<file path="config.mk">
export PLATFORM = ihp-sg13g2
export DESIGN_NAME = uart_tx_arbiter
export DESIGN_NICKNAME = d
export VERILOG_FILES = /design/src/rtl/uart_tx_arbiter.sv
export SDC_FILE = /design/constraint.sdc
export NUM_CORES = 1
export LEC_CHECK = 0
export BUFFER_PORTS_ARGS = -buffer_cell sg13g2_buf_2
export CAP_MARGIN = 5
export CELL_PAD_IN_SITES_DETAIL_PLACEMENT = 1
export CELL_PAD_IN_SITES_GLOBAL_PLACEMENT = 2
export CORE_MARGIN = 30
export CORE_UTILIZATION = 29
export DETAILED_ROUTE_END_ITERATION = 6
export GPL_TIMING_DRIVEN = 0
export PLACE_DENSITY = 0.79
export SLEW_MARGIN = 20
export SYNTH_ARGS = -nofsm -noshare
export SYNTH_HDL_FRONTEND = slang
export SYNTH_SLANG_ARGS = --single-unit
</file>
<file path="constraint.sdc">
create_clock -name Clk -period 1.2 [get_ports Clk]
set_input_delay 0 -clock Clk [delete_from_list [all_inputs] [get_ports Clk]]
set_output_delay 0 -clock Clk [all_outputs]
set_load 0.01 [all_outputs]
</file>
<file path="src/rtl/uart_tx_arbiter.sv">
// uart_tx_arbiter
//   Round-robin arbiter that lets NREQ byte requesters share one UART
//   transmitter. A winner is picked in IDLE, granted for one cycle in START,
//   and owns the transmitter through WAIT until TxDone arrives.
//
// Optional feature (macro UART_TX_ARB_TIMEOUT_EN):
//   When defined, a 16-bit watchdog aborts a WAIT that lasts TIMEOUT cycles
//   without TxDone. It pulses tx_err and bumps the saturating err_cnt.
//   When undefined, WAIT ends only on TxDone, tx_err is 0 and err_cnt is 8'h00.
//
// Ports
//   Clk       in   system clock, rising edge
//   Rst       in   synchronous active-high reset
//   req       in   per-requester level request, held until granted
//   req_data  in   requester i byte on bits [8i+7:8i]
//   gnt       out  one-cycle grant pulse, one-hot
//   start_tx  out  one-cycle start pulse to the transmitter
//   TxData    out  byte presented to the transmitter, held until completion
//   TxDone    in   one-cycle completion pulse from the transmitter
//   busy      out  high from grant until the transfer ends
//   cur_id    out  index of the current owner
//   tx_err    out  one-cycle watchdog timeout pulse
//   err_cnt   out  saturating timeout count

module uart_tx_arbiter #(
  parameter int unsigned NREQ    = 4,
  parameter int unsigned IDW     = 2,
  parameter logic [15:0] TIMEOUT = 16'd50000
) (
  input  logic                Clk,
  input  logic                Rst,
  input  logic [NREQ-1:0]     req,
  input  logic [NREQ*8-1:0]   req_data,
  output logic [NREQ-1:0]     gnt,
  output logic                start_tx,
  output logic [7:0]          TxData,
  input  logic                TxDone,
  output logic                busy,
  output logic [IDW-1:0]      cur_id,
  output logic                tx_err,
  output logic [7:0]          err_cnt
);

  // The byte-lane select below assumes 4 requesters with a 2-bit index.
  if (NREQ != 4 || IDW != 2 || TIMEOUT < 16'd2) begin : g_bad_params
    $error("uart_tx_arbiter: unsupported parameter set");
  end

  typedef enum logic [1:0] {
    IDLE,
    START,
    WAIT
  } state_t;

  state_t         state;
  logic [IDW-1:0] last_winner;
  logic [IDW-1:0] winner;
  logic [IDW-1:0] cand;
  logic           found;
  logic [7:0]     winner_data;

  // Round-robin search: start one past the last owner and wrap.
  always_comb begin
    winner = last_winner;
    cand   = '0;
    found  = 1'b0;
    for (int unsigned off = 1; off <= NREQ; off++) begin
      cand = IDW'((32'(last_winner) + off) % NREQ);
      if (!found && req[cand]) begin
        winner = cand;
        found  = 1'b1;
      end
    end
  end

  assign winner_data = req_data[{winner, 3'b000} +: 8];

`ifdef UART_TX_ARB_TIMEOUT_EN
  logic [15:0] wd;
`else
  assign tx_err  = 1'b0;
  assign err_cnt = 8'h00;
`endif

  always_ff @(posedge Clk) begin
    if (Rst) begin
      state       <= IDLE;
      gnt         <= '0;
      start_tx    <= 1'b0;
      busy        <= 1'b0;
      TxData      <= '0;
      cur_id      <= '0;
      last_winner <= IDW'(NREQ - 1);
`ifdef UART_TX_ARB_TIMEOUT_EN
      wd          <= '0;
      tx_err      <= 1'b0;
      err_cnt     <= '0;
`endif
    end else begin
      gnt      <= '0;
      start_tx <= 1'b0;
`ifdef UART_TX_ARB_TIMEOUT_EN
      tx_err   <= 1'b0;
`endif
      case (state)
        IDLE: begin
          if (|req) begin
            state       <= START;
            gnt[winner] <= 1'b1;
            start_tx    <= 1'b1;
            busy        <= 1'b1;
            TxData      <= winner_data;
            cur_id      <= winner;
          end
        end
        START: begin
          // TxDone is deliberately not looked at here.
          state <= WAIT;
`ifdef UART_TX_ARB_TIMEOUT_EN
          wd    <= '0;
`endif
        end
        WAIT: begin
          // Completion wins over a timeout landing in the same cycle.
          if (TxDone) begin
            state       <= IDLE;
            busy        <= 1'b0;
            last_winner <= cur_id;
          end
`ifdef UART_TX_ARB_TIMEOUT_EN
          else if (wd == TIMEOUT - 16'd1) begin
            state       <= IDLE;
            busy        <= 1'b0;
            last_winner <= cur_id;
            tx_err      <= 1'b1;
            if (err_cnt != 8'hFF) begin
              err_cnt <= err_cnt + 8'd1;
            end
          end else begin
            wd <= wd + 16'd1;
          end
`endif
        end
        default: begin
          state <= IDLE;
        end
      endcase
    end
  end

endmodule
</file>
==> results of run 1 <==
[flip-flops by register name, summed over array words and instances (netlist names)]
| register | cells |
|---|---|
| gnt | 4 |
| last_winner | 2 |
| cur_id | 2 |
| TxData | 8 |
| state | 2 |
| busy | 1 |
| start_tx | 1 |
[final cells by class]
cell class,instances,area (um^2)
fill,597,4490
multi-input combinational,113,1170
sequential,20,983
timing repair buffer,71,682
tie,29,210
buffer,16,171
clock buffer,5,72.6
inverter,12,65.3
[cell families after synthesis]
group / Yosys count / share of synthesized area, %
and+or+nand+nor: 70 / 29.3
other: 2 / 0.608
AOI/OAI and AO/OA: 43 / 19.2
buffers and inverters: 28 / 9.89
DFF: 20 / 41.1
[cells in the mapped netlist]
library cell	n	area, um^2
a21o_1	2	25.4
a21o_2	1	14.5
a21oi_1	13	118
a21oi_2	2	29.0
a221oi_1	8	116
and2_1	3	27.2
and3_1	9	114
buf_1	10	72.6
buf_2	3	27.2
buf_8	3	70.8
dfrbpq_1	20	980
inv_1	12	65.3
nand2_1	15	109
nand2_2	1	10.9
nand2b_1	6	54.4
nand3_1	12	109
nand3b_1	8	102
nor2_1	7	50.8
nor2_2	1	10.9
nor2b_1	2	18.1
nor3_1	2	18.1
nor3_2	1	16.3
nor4_2	2	43.5
o21ai_1	17	154
or4_1	1	14.5
tiehi	1	7.26
tielo	1	7.26
[stage by stage]
stage               cells   TNS, ns
global route          266  -0.00408
finish                266         0
CTS                   261         0
detailed placement    254    -0.748
global placement      244    -0.315
floorplan             190         0
[what timing repair did]
action                                  4_1_cts  5_1_grt
endpoints found under the setup margin        8        8
resized for setup                             9       10
setup buffers                                 1        5
hold endpoints to repair                      4        0
pin swaps                                     1        5
hold buffers                                  1        0
[routing by layer]
| layer | track usage, % | routed length (um) | up-vias |
|---|---|---|---|
| Metal5 | 0 | 0 | - |
| Metal2 | 11.2 | 3980 | 578 |
| Metal3 | 6.98 | 3280 | 10 |
| Metal4 | 0 | 30 | 0 |
| Metal1 | - | - | 755 |
[worst max-delay path, stage by stage (launching register included)]
cell      delay, ns
dfrbpq_2       0.20
o21ai_1        0.07
a21o_2         0.15
buf_8          0.08
buf_8          0.07
buf_8          0.07
nand3_1        0.09
a221oi_1       0.16
nand3b_1       0.11
[power by group through the flow]
stage,clock network (uW),registers (uW),logic (uW)
6_report,306,1000,366
2_1_floorplan,0,1020,178
3_3_place_gp,0,1010,331
5_1_grt,341,1010,407
4_1_cts,319,1010,355
3_5_place_dp,0,1020,346
[how the worst max path moves through the flow]
stage | startpoint | slack [ns] | depth (start not counted) | to
after floorplan | last_winner[1] | 0.22 | 6 | TxData[0]
final | last_winner[0] | 0.07 | 8 | TxData[7]
after global placement | last_winner[1] | -0.05 | 5 | TxData[7]
after global routing | last_winner[0] | -0.004 | 8 | TxData[7]
after detailed placement | last_winner[1] | -0.13 | 7 | TxData[7]
after CTS | last_winner[1] | 0.006 | 7 | TxData[1]
==> impl_metrics.yaml, run 1 <==
run_status:
  status: "complete, no violations"
timing:
  max_freq_ghz: 0.886
  timing.slew.headroom_pct: 84.1
  fin_ws_ns: 0.0713
  hold_ws_ns: 0.0461
  drv_fanout: 0
  finalSetupViolations: 0
  timing.final.hold_violations: 0
  worstMarginPinSlew_ns: 0.398
  min_period_over_period_pct: 94.1
  fin_skew_ns: 0.00522
  finalCriticalPeriod_ns: 1.13
  drv_slew: 0
synth:
  synthDistinctLibCells: 27
  avgSynthCellArea_um2: 14.6
  synth_warnings: 1
  synth_seq_cells: 20
  seq_area_frac_synth_pct: 41.1
  synth_area_mm2: 0.00239
  synth_cells: 163
floorplanning:
  die_area_mm2: 0.0227
  initial_core_util_pct: 30.4
  coreArea_mm2: 0.00785
  pin_count: 64
  chipWidth_um: 151
  tap_cells: 0
  row_count: 23
  die_y_um: 151
grt:
  grt_pass1_wl_um: 10600
  overflow: 0
  grtUsageTotal_pct: 4.42
  grt_max_degree: 9
  antenna_found_initial: 0
  grt_pass1_vias: 1537
cells_and_area:
  fin_util_pct: 42.7
  drive_gt1_share_pct: 32.0
  finalNetCount: 307
  final_cell_mix: "buf_2, tiehi, dfrbpq_1, buf_1, o21ai_1"
  final_area_mm2: 0.00335
  diodes: 0
  mostFrequentLayoutCell: "buf_2"
  area_growth_pct: 40.5
power:
  power_frac_comb_pct: 21.8
  clkPwrFrac_pct: 18.3
  p_sw_share_pct: 21.6
  p_int_uw: 1310
  p_total_uw: 1680
  seqPwrFrac_pct: 59.9
  leakagePower_uw: 0.269
  vdd_drop_max_mv: 6.39
  powerDensity_mw_per_mm2: 500
  power.switching_uw: 363
placed_design:
  postPlaceCellArea_mm2: 0.00314
  dp_slack_ns: -0.131
  portBuffers: 54
  place_hpwl_um: 6100
  gp_congestion: 0.518
clock_tree:
  cts.reportedPaths.clkPinSlew_ns: 0.04
  clk_path_buf_depth: 2
  cts_tree: "done"
  cts_buffers: 5
  insertion_delay_ns: 0.19
  clock-sinks: 20
  cts_max_level: 2
  root_buffer: "buf_4"
detailed_routing:
  dr.pass1.iters: 4
  first_iter_violations: 65
  viasPerCell: 5.05
  wl_per_cell_um: 27.4
  drt_wl_total_um: 7290
  drc: 0
  antenna_left: 0
  vias: 1343
min_path:
  min_path_type: "input port to flop"
  hold_depth: 3
  hold_start: "TxDone"
  whs_endpoint: "last_winner[0]"
worst_setup_path:
  end_kind: "flop"
  reg2reg_from: "last_winner[0]"
  cp.arrival_ns: 1.20
  startpoint_type: "flop"
  worst-setup-path-type: "flop to flop"
  critPathMaxFanout: 8
  r2r_slack_ns: 0.07
  rr_endpoint: "TxData[7]"
  cp_data_required_time_ns: 1.28
  r2r_cells: 8
run:
  cap_violations: 0
Power figures use the tool's default switching activity.
==> inputs of run 2 (changes only) <==
PLACE_DENSITY = unset   (was 0.79)
PLACE_DENSITY_LB_ADDON = 0.1   (was unset)
==> run 2 against run 1 <==
  * Global-route usage rose by 0.090 points
  * Highest routed layer unchanged
  * Core utilization rose by 0.30 points
  * Routed wire length rose by 4.4%
  * Flip-flop and latch count did not move
  * Total power rose by 0.68%
==> impl_metrics.yaml, run 2 (same netlist as run 1, synthesis figures left out) <==
run_status:
  status: "complete, no violations"
clock_tree:
  clk_path_buf_depth: 2
  insertion_delay_ns: 0.19
  cts_buffers: 5
  cts.reportedPaths.clkPinSlew_ns: 0.04
  root_buffer: "buf_4"
  cts_tree: "done"
  cts_max_level: 2
  clock-sinks: 20
worst_setup_path:
  path_buf_inv: 2
  cp.arrival_ns: 1.21
  cp_slowest_cell: "dfrbpq_2"
  critPathMaxFanout: 7
  startpoint_type: "flop"
  worst-setup-path-type: "flop to flop"
  slowest_delay_ns: 0.23
  end_kind: "flop"
  critPathTopFamily: "simple AND/OR/NAND/NOR gates"
  cp_data_required_time_ns: 1.27
  cp_cell_sequence: "nand2_2, a21oi_2, buf_2, buf_1, nand3_1, a221oi_1, nand3b_1"
grt:
  antenna_found_initial: 0
  grt_pass1_wl_um: 10800
  grt_pass1_vias: 1560
  grtUsageTotal_pct: 4.51
  overflow: 0
  grt_max_degree: 9
cells_and_area:
  finalNetCount: 310
  regMostFlops: "TxData"
  drive_gt1_share_pct: 32.0
  diodes: 0
  largest_reg_flops: 8
  mostFrequentLayoutCell: "buf_2"
  fillerInstances: 592
  final_cell_mix: "buf_2, tiehi, buf_1"
  fin_util_pct: 43.0
  area_growth_pct: 41.5
  largestRegisters: "TxData x8, gnt x4"
detailed_routing:
  antenna_left: 0
  first_iter_violations: 53
  drc: 0
  wl_per_cell_um: 28.3
  drt_wl_total_um: 7610
  vias: 1404
  viasPerCell: 5.22
  dr.pass1.iters: 4
floorplanning:
  die_area_mm2: 0.0227
  coreArea_mm2: 0.00785
  tap_cells: 0
  die_y_um: 151
  pin_count: 64
  chipWidth_um: 151
  initial_core_util_pct: 30.4
  row_count: 23
timing:
  timing.slew.headroom_pct: 84.2
  drv_slew: 0
  finalCriticalPeriod_ns: 1.14
  rsz0062_at_grt: "yes"
  drv_fanout: 0
  finalSetupViolations: 0
  worstMarginPinSlew_ns: 0.396
  timing.final.hold_violations: 0
  fin_ws_ns: 0.0627
  max_freq_ghz: 0.879
  min_period_over_period_pct: 94.8
  fin_skew_ns: 0.00328
min_path:
  min_path_type: "input port to flop"
power:
  vdd_drop_max_mv: 4.11
  leakagePower_uw: 0.272
  powerDensity_mw_per_mm2: 500
run:
  cap_violations: 0
placed_design:
  dp_slack_ns: -0.107
  gp_congestion: 0.530
  portBuffers: 54
  place_hpwl_um: 6290
==> run 2: cell count changes in the layout (fill, tap and decap cells not counted), sizes merged <==
| cell | change |
|---|---|
| buf | +3 |
==> run 2: final cells by class <==
type                       count  area [um^2]  share of cell area, %
clock buffer                   5         72.6                   2.15
sequential                    20          983                   29.1
inverter                      12         65.3                   1.93
tie                           29          210                   6.23
buffer                        16          171                   5.05
timing repair buffer          74          706                   20.9
multi-input combinational    113         1170                   34.6
==> run 2: metrics by stage <==
step	hold slack, ns	power [uW]	cell area [um^2]	std cells	setup TNS, ns
after CTS	0.0224	1690	3280	264	0
final	0.0282	1690	3380	269	0
after global placement	0.185	1350	3070	244	-0.982
after global routing	0.0301	1770	3380	269	-0.0143
after detailed placement	0.182	1360	3140	254	-0.642
after floorplan	0.0527	1200	2580	190	0
==> run 2: where the power goes <==
group / internal (uW) / switching, uW / total, uW
Combinational: 178 / 192 / 370
Sequential: 981 / 23.8 / 1010
Clock: 153 / 159 / 313
Total: 1310 / 375 / 1690
==> run 2: final timing paths <==
path | from | end | slack (ns) | cells after the start
hold reg to reg | TxData[0] | TxData[0] | 0.32 | 2
hold / removal | TxDone | state[1] | 0.03 | 3
setup / recovery | last_winner[1] | TxData[4] | 0.06 | 7
setup reg to reg | last_winner[1] | TxData[4] | 0.06 | 7
==> run 2: worst reg2reg max path, stage by stage, from the launching register on <==
cell,delay (ns)
dfrbpq_2,0.23
nand2_2,0.09
a21oi_2,0.11
buf_2,0.12
buf_1,0.09
nand3_1,0.09
a221oi_1,0.18
nand3b_1,0.11
==> run 2: what timing repair did <==
| action | 4_1_cts | 5_1_grt |
|---|---|---|
| cloned | 0 | 0 |
| setup buffers | 4 | 5 |
| endpoints found under the hold margin | 4 | 0 |
| hold buffers | 1 | 0 |
| gates resized for setup | 8 | 12 |
| endpoints found under the setup margin | 8 | 7 |
| pin swaps | 2 | 4 |
==> run 2: per-layer routing <==
| metal | GRT usage (%) | wire [um] |
|---|---|---|
| Metal5 | 0 | 0 |
| Metal3 | 7.22 | 3280 |
| Metal4 | 0 | 31 |
| Metal2 | 11.3 | 4300 |
==> inputs of run 3 (changes only) <==
CORE_UTILIZATION = 31   (was 29)
clock period = 1.4 ns   (was 1.2 ns; I/O delays follow)
==> run 3 against run 2 <==
  * Sequential share of layout area increased by 1.1 points
  * Largest power group unchanged
  * Final area fell by 4.0%
  * First-iteration DRC count is 36% lower
  * Total power fell by 15%
  * Maximum frequency is 10% lower
  * Via count is 2.8% lower
  * Non-clock buffer count fell by 9
  * Clock power down 13%
  * Largest cell class unchanged
==> impl_metrics.yaml, run 3 (same netlist as run 1, synthesis figures left out) <==
power:
  vdd_drop_max_mv: 4.62
  powerDensity_mw_per_mm2: 441
  leakagePower_uw: 0.262
worst_setup_path:
  critPathTopFamily: "compound AO/OA/AOI/OAI gates"
  cp_data_required_time_ns: 1.48
  cp.arrival_ns: 1.35
  slowest_delay_ns: 0.25
  cp_slowest_cell: "dfrbpq_1"
  reg2reg_from: "last_winner[1]"
  critPathMaxFanout: 8
  startpoint_type: "flop"
  cpMostUsedCell: "buf_2"
  cp_cell_sequence: "nor3_1, a21oi_2, buf_2, buf_2, nand3_1, a221oi_1, nand3b_1"
  cp-startpoint: "last_winner[1]"
  path_buf_inv: 2
  r2r_slack_ns: 0.13
  worst-setup-path-type: "flop to flop"
  end_kind: "flop"
floorplanning:
  initial_core_util_pct: 31.4
  die_y_um: 148
  pin_count: 64
  die_area_mm2: 0.0218
  chipWidth_um: 148
  tap_cells: 0
  coreArea_mm2: 0.00760
  row_count: 23
timing:
  fin_tns_setup_ns: 0
  finalCriticalPeriod_ns: 1.27
  fin_skew_ns: 0.00744
  timing.slew.headroom_pct: 83.3
  max_freq_ghz: 0.788
  min_period_over_period_pct: 90.6
  worstMarginPinSlew_ns: 0.418
  drv_slew: 0
  finalSetupViolations: 0
  hold_ws_ns: 0.0211
  drv_fanout: 0
  timing.final.hold_violations: 0
  rsz0062_at_grt: "no"
detailed_routing:
  wl_metal4_um: 112
  metal2_length_um: 4230
  wl_metal3_um: 3110
  vias: 1365
  wl_per_cell_um: 28.6
  antenna_left: 0
  drc: 0
  first_iter_violations: 34
  viasPerCell: 5.25
  drt_wl_total_um: 7450
  dr.pass1.iters: 4
cells_and_area:
  area_growth_pct: 35.8
  mostFrequentLayoutCell: "buf_2"
  fin_util_pct: 42.7
  multi_input_area_mm2: 0.00116
  final_cell_mix: "buf_2, dfrbpq_1, tiehi"
  final_area_mm2: 0.00324
  largest_reg_flops: 8
  diodes: 0
  drive_gt1_share_pct: 29.6
  ff_latch_area_um2: 980
  regMostFlops: "TxData"
  largestRegisters: "TxData x8, gnt x4"
  fillerInstances: 577
  finalNetCount: 301
  fin_cells: 260
clock_tree:
  clk_path_buf_depth: 2
  cts_max_level: 2
  cts_tree: "done"
  cts.reportedPaths.clkPinSlew_ns: 0.05
  cts_setup_buffers: 0
  insertion_delay_ns: 0.20
  root_buffer: "buf_4"
  cts_buffers: 5
  clock-sinks: 20
placed_design:
  place_hpwl_um: 6240
  gp_congestion: 0.539
  postPlaceCellArea_mm2: 0.00314
  portBuffers: 54
  dp_cells: 254
grt:
  grt_pass1_vias: 1455
  antenna_found_initial: 0
  grt_pass1_wl_um: 10500
  grtUsageTotal_pct: 4.58
  overflow: 0
  grt_max_degree: 9
min_path:
  hold_start: "TxDone"
  min_path_type: "input port to flop"
run:
  cap_violations: 0
run_status:
  status: "complete, no violations"
## run 3: cell types whose count changed in the layout (fill, tap and decap cells not counted), sizes merged
cell / change
buf: -9
## run 3: power by group
part | total (uW) | switching (uW) | internal (uW)
Clock | 273 | 141 | 132
Sequential | 859 | 19.6 | 840
Combinational | 296 | 158 | 139
Total | 1430 | 318 | 1110
## run 3: tightest hold or removal path, stage by stage
cell and delay (ns):
buf_2 0.07, nand2b_1 0.07, a21oi_1 0.05
## run 3: worst paths after layout
kind	cells after the start	end
max	7	TxData[1]
min	3	state[1]
max reg2reg	7	TxData[1]
min reg2reg	2	busy
## run 3: through the flow
stage,total power (uW),setup WS (ns)
after floorplan,1030,0.419
after global placement,1150,0.117
after detailed placement,1170,0.0746
after CTS,1440,0.0642
after global routing,1500,0.0201
final,1430,0.131
## run 3: cell type report
cell class                 count  area share (%)
sequential                    20            30.2
buffer                        16            5.26
multi-input combinational    113            35.7
tie                           29            6.49
timing repair buffer          65            18.1
inverter                      12            2.02
clock buffer                   5            2.24
## run 3: what timing repair did
| item | in CTS | in global routing |
|---|---|---|
| hold buffers | 1 | 0 |
| gates resized for setup | 0 | 4 |
| endpoints found under the setup margin | 0 | 7 |
| endpoints found under the hold margin | 4 | 0 |
## run 3: per-layer routing
layer | part of all wire (%) | vias to the layer above | global-route usage, %
Metal1 | - | 746 | -
Metal5 | 0 | - | 0
Metal3 | 42 | 22 | 6.95
Metal4 | 1.5 | 0 | 0
Metal2 | 57 | 597 | 11.9
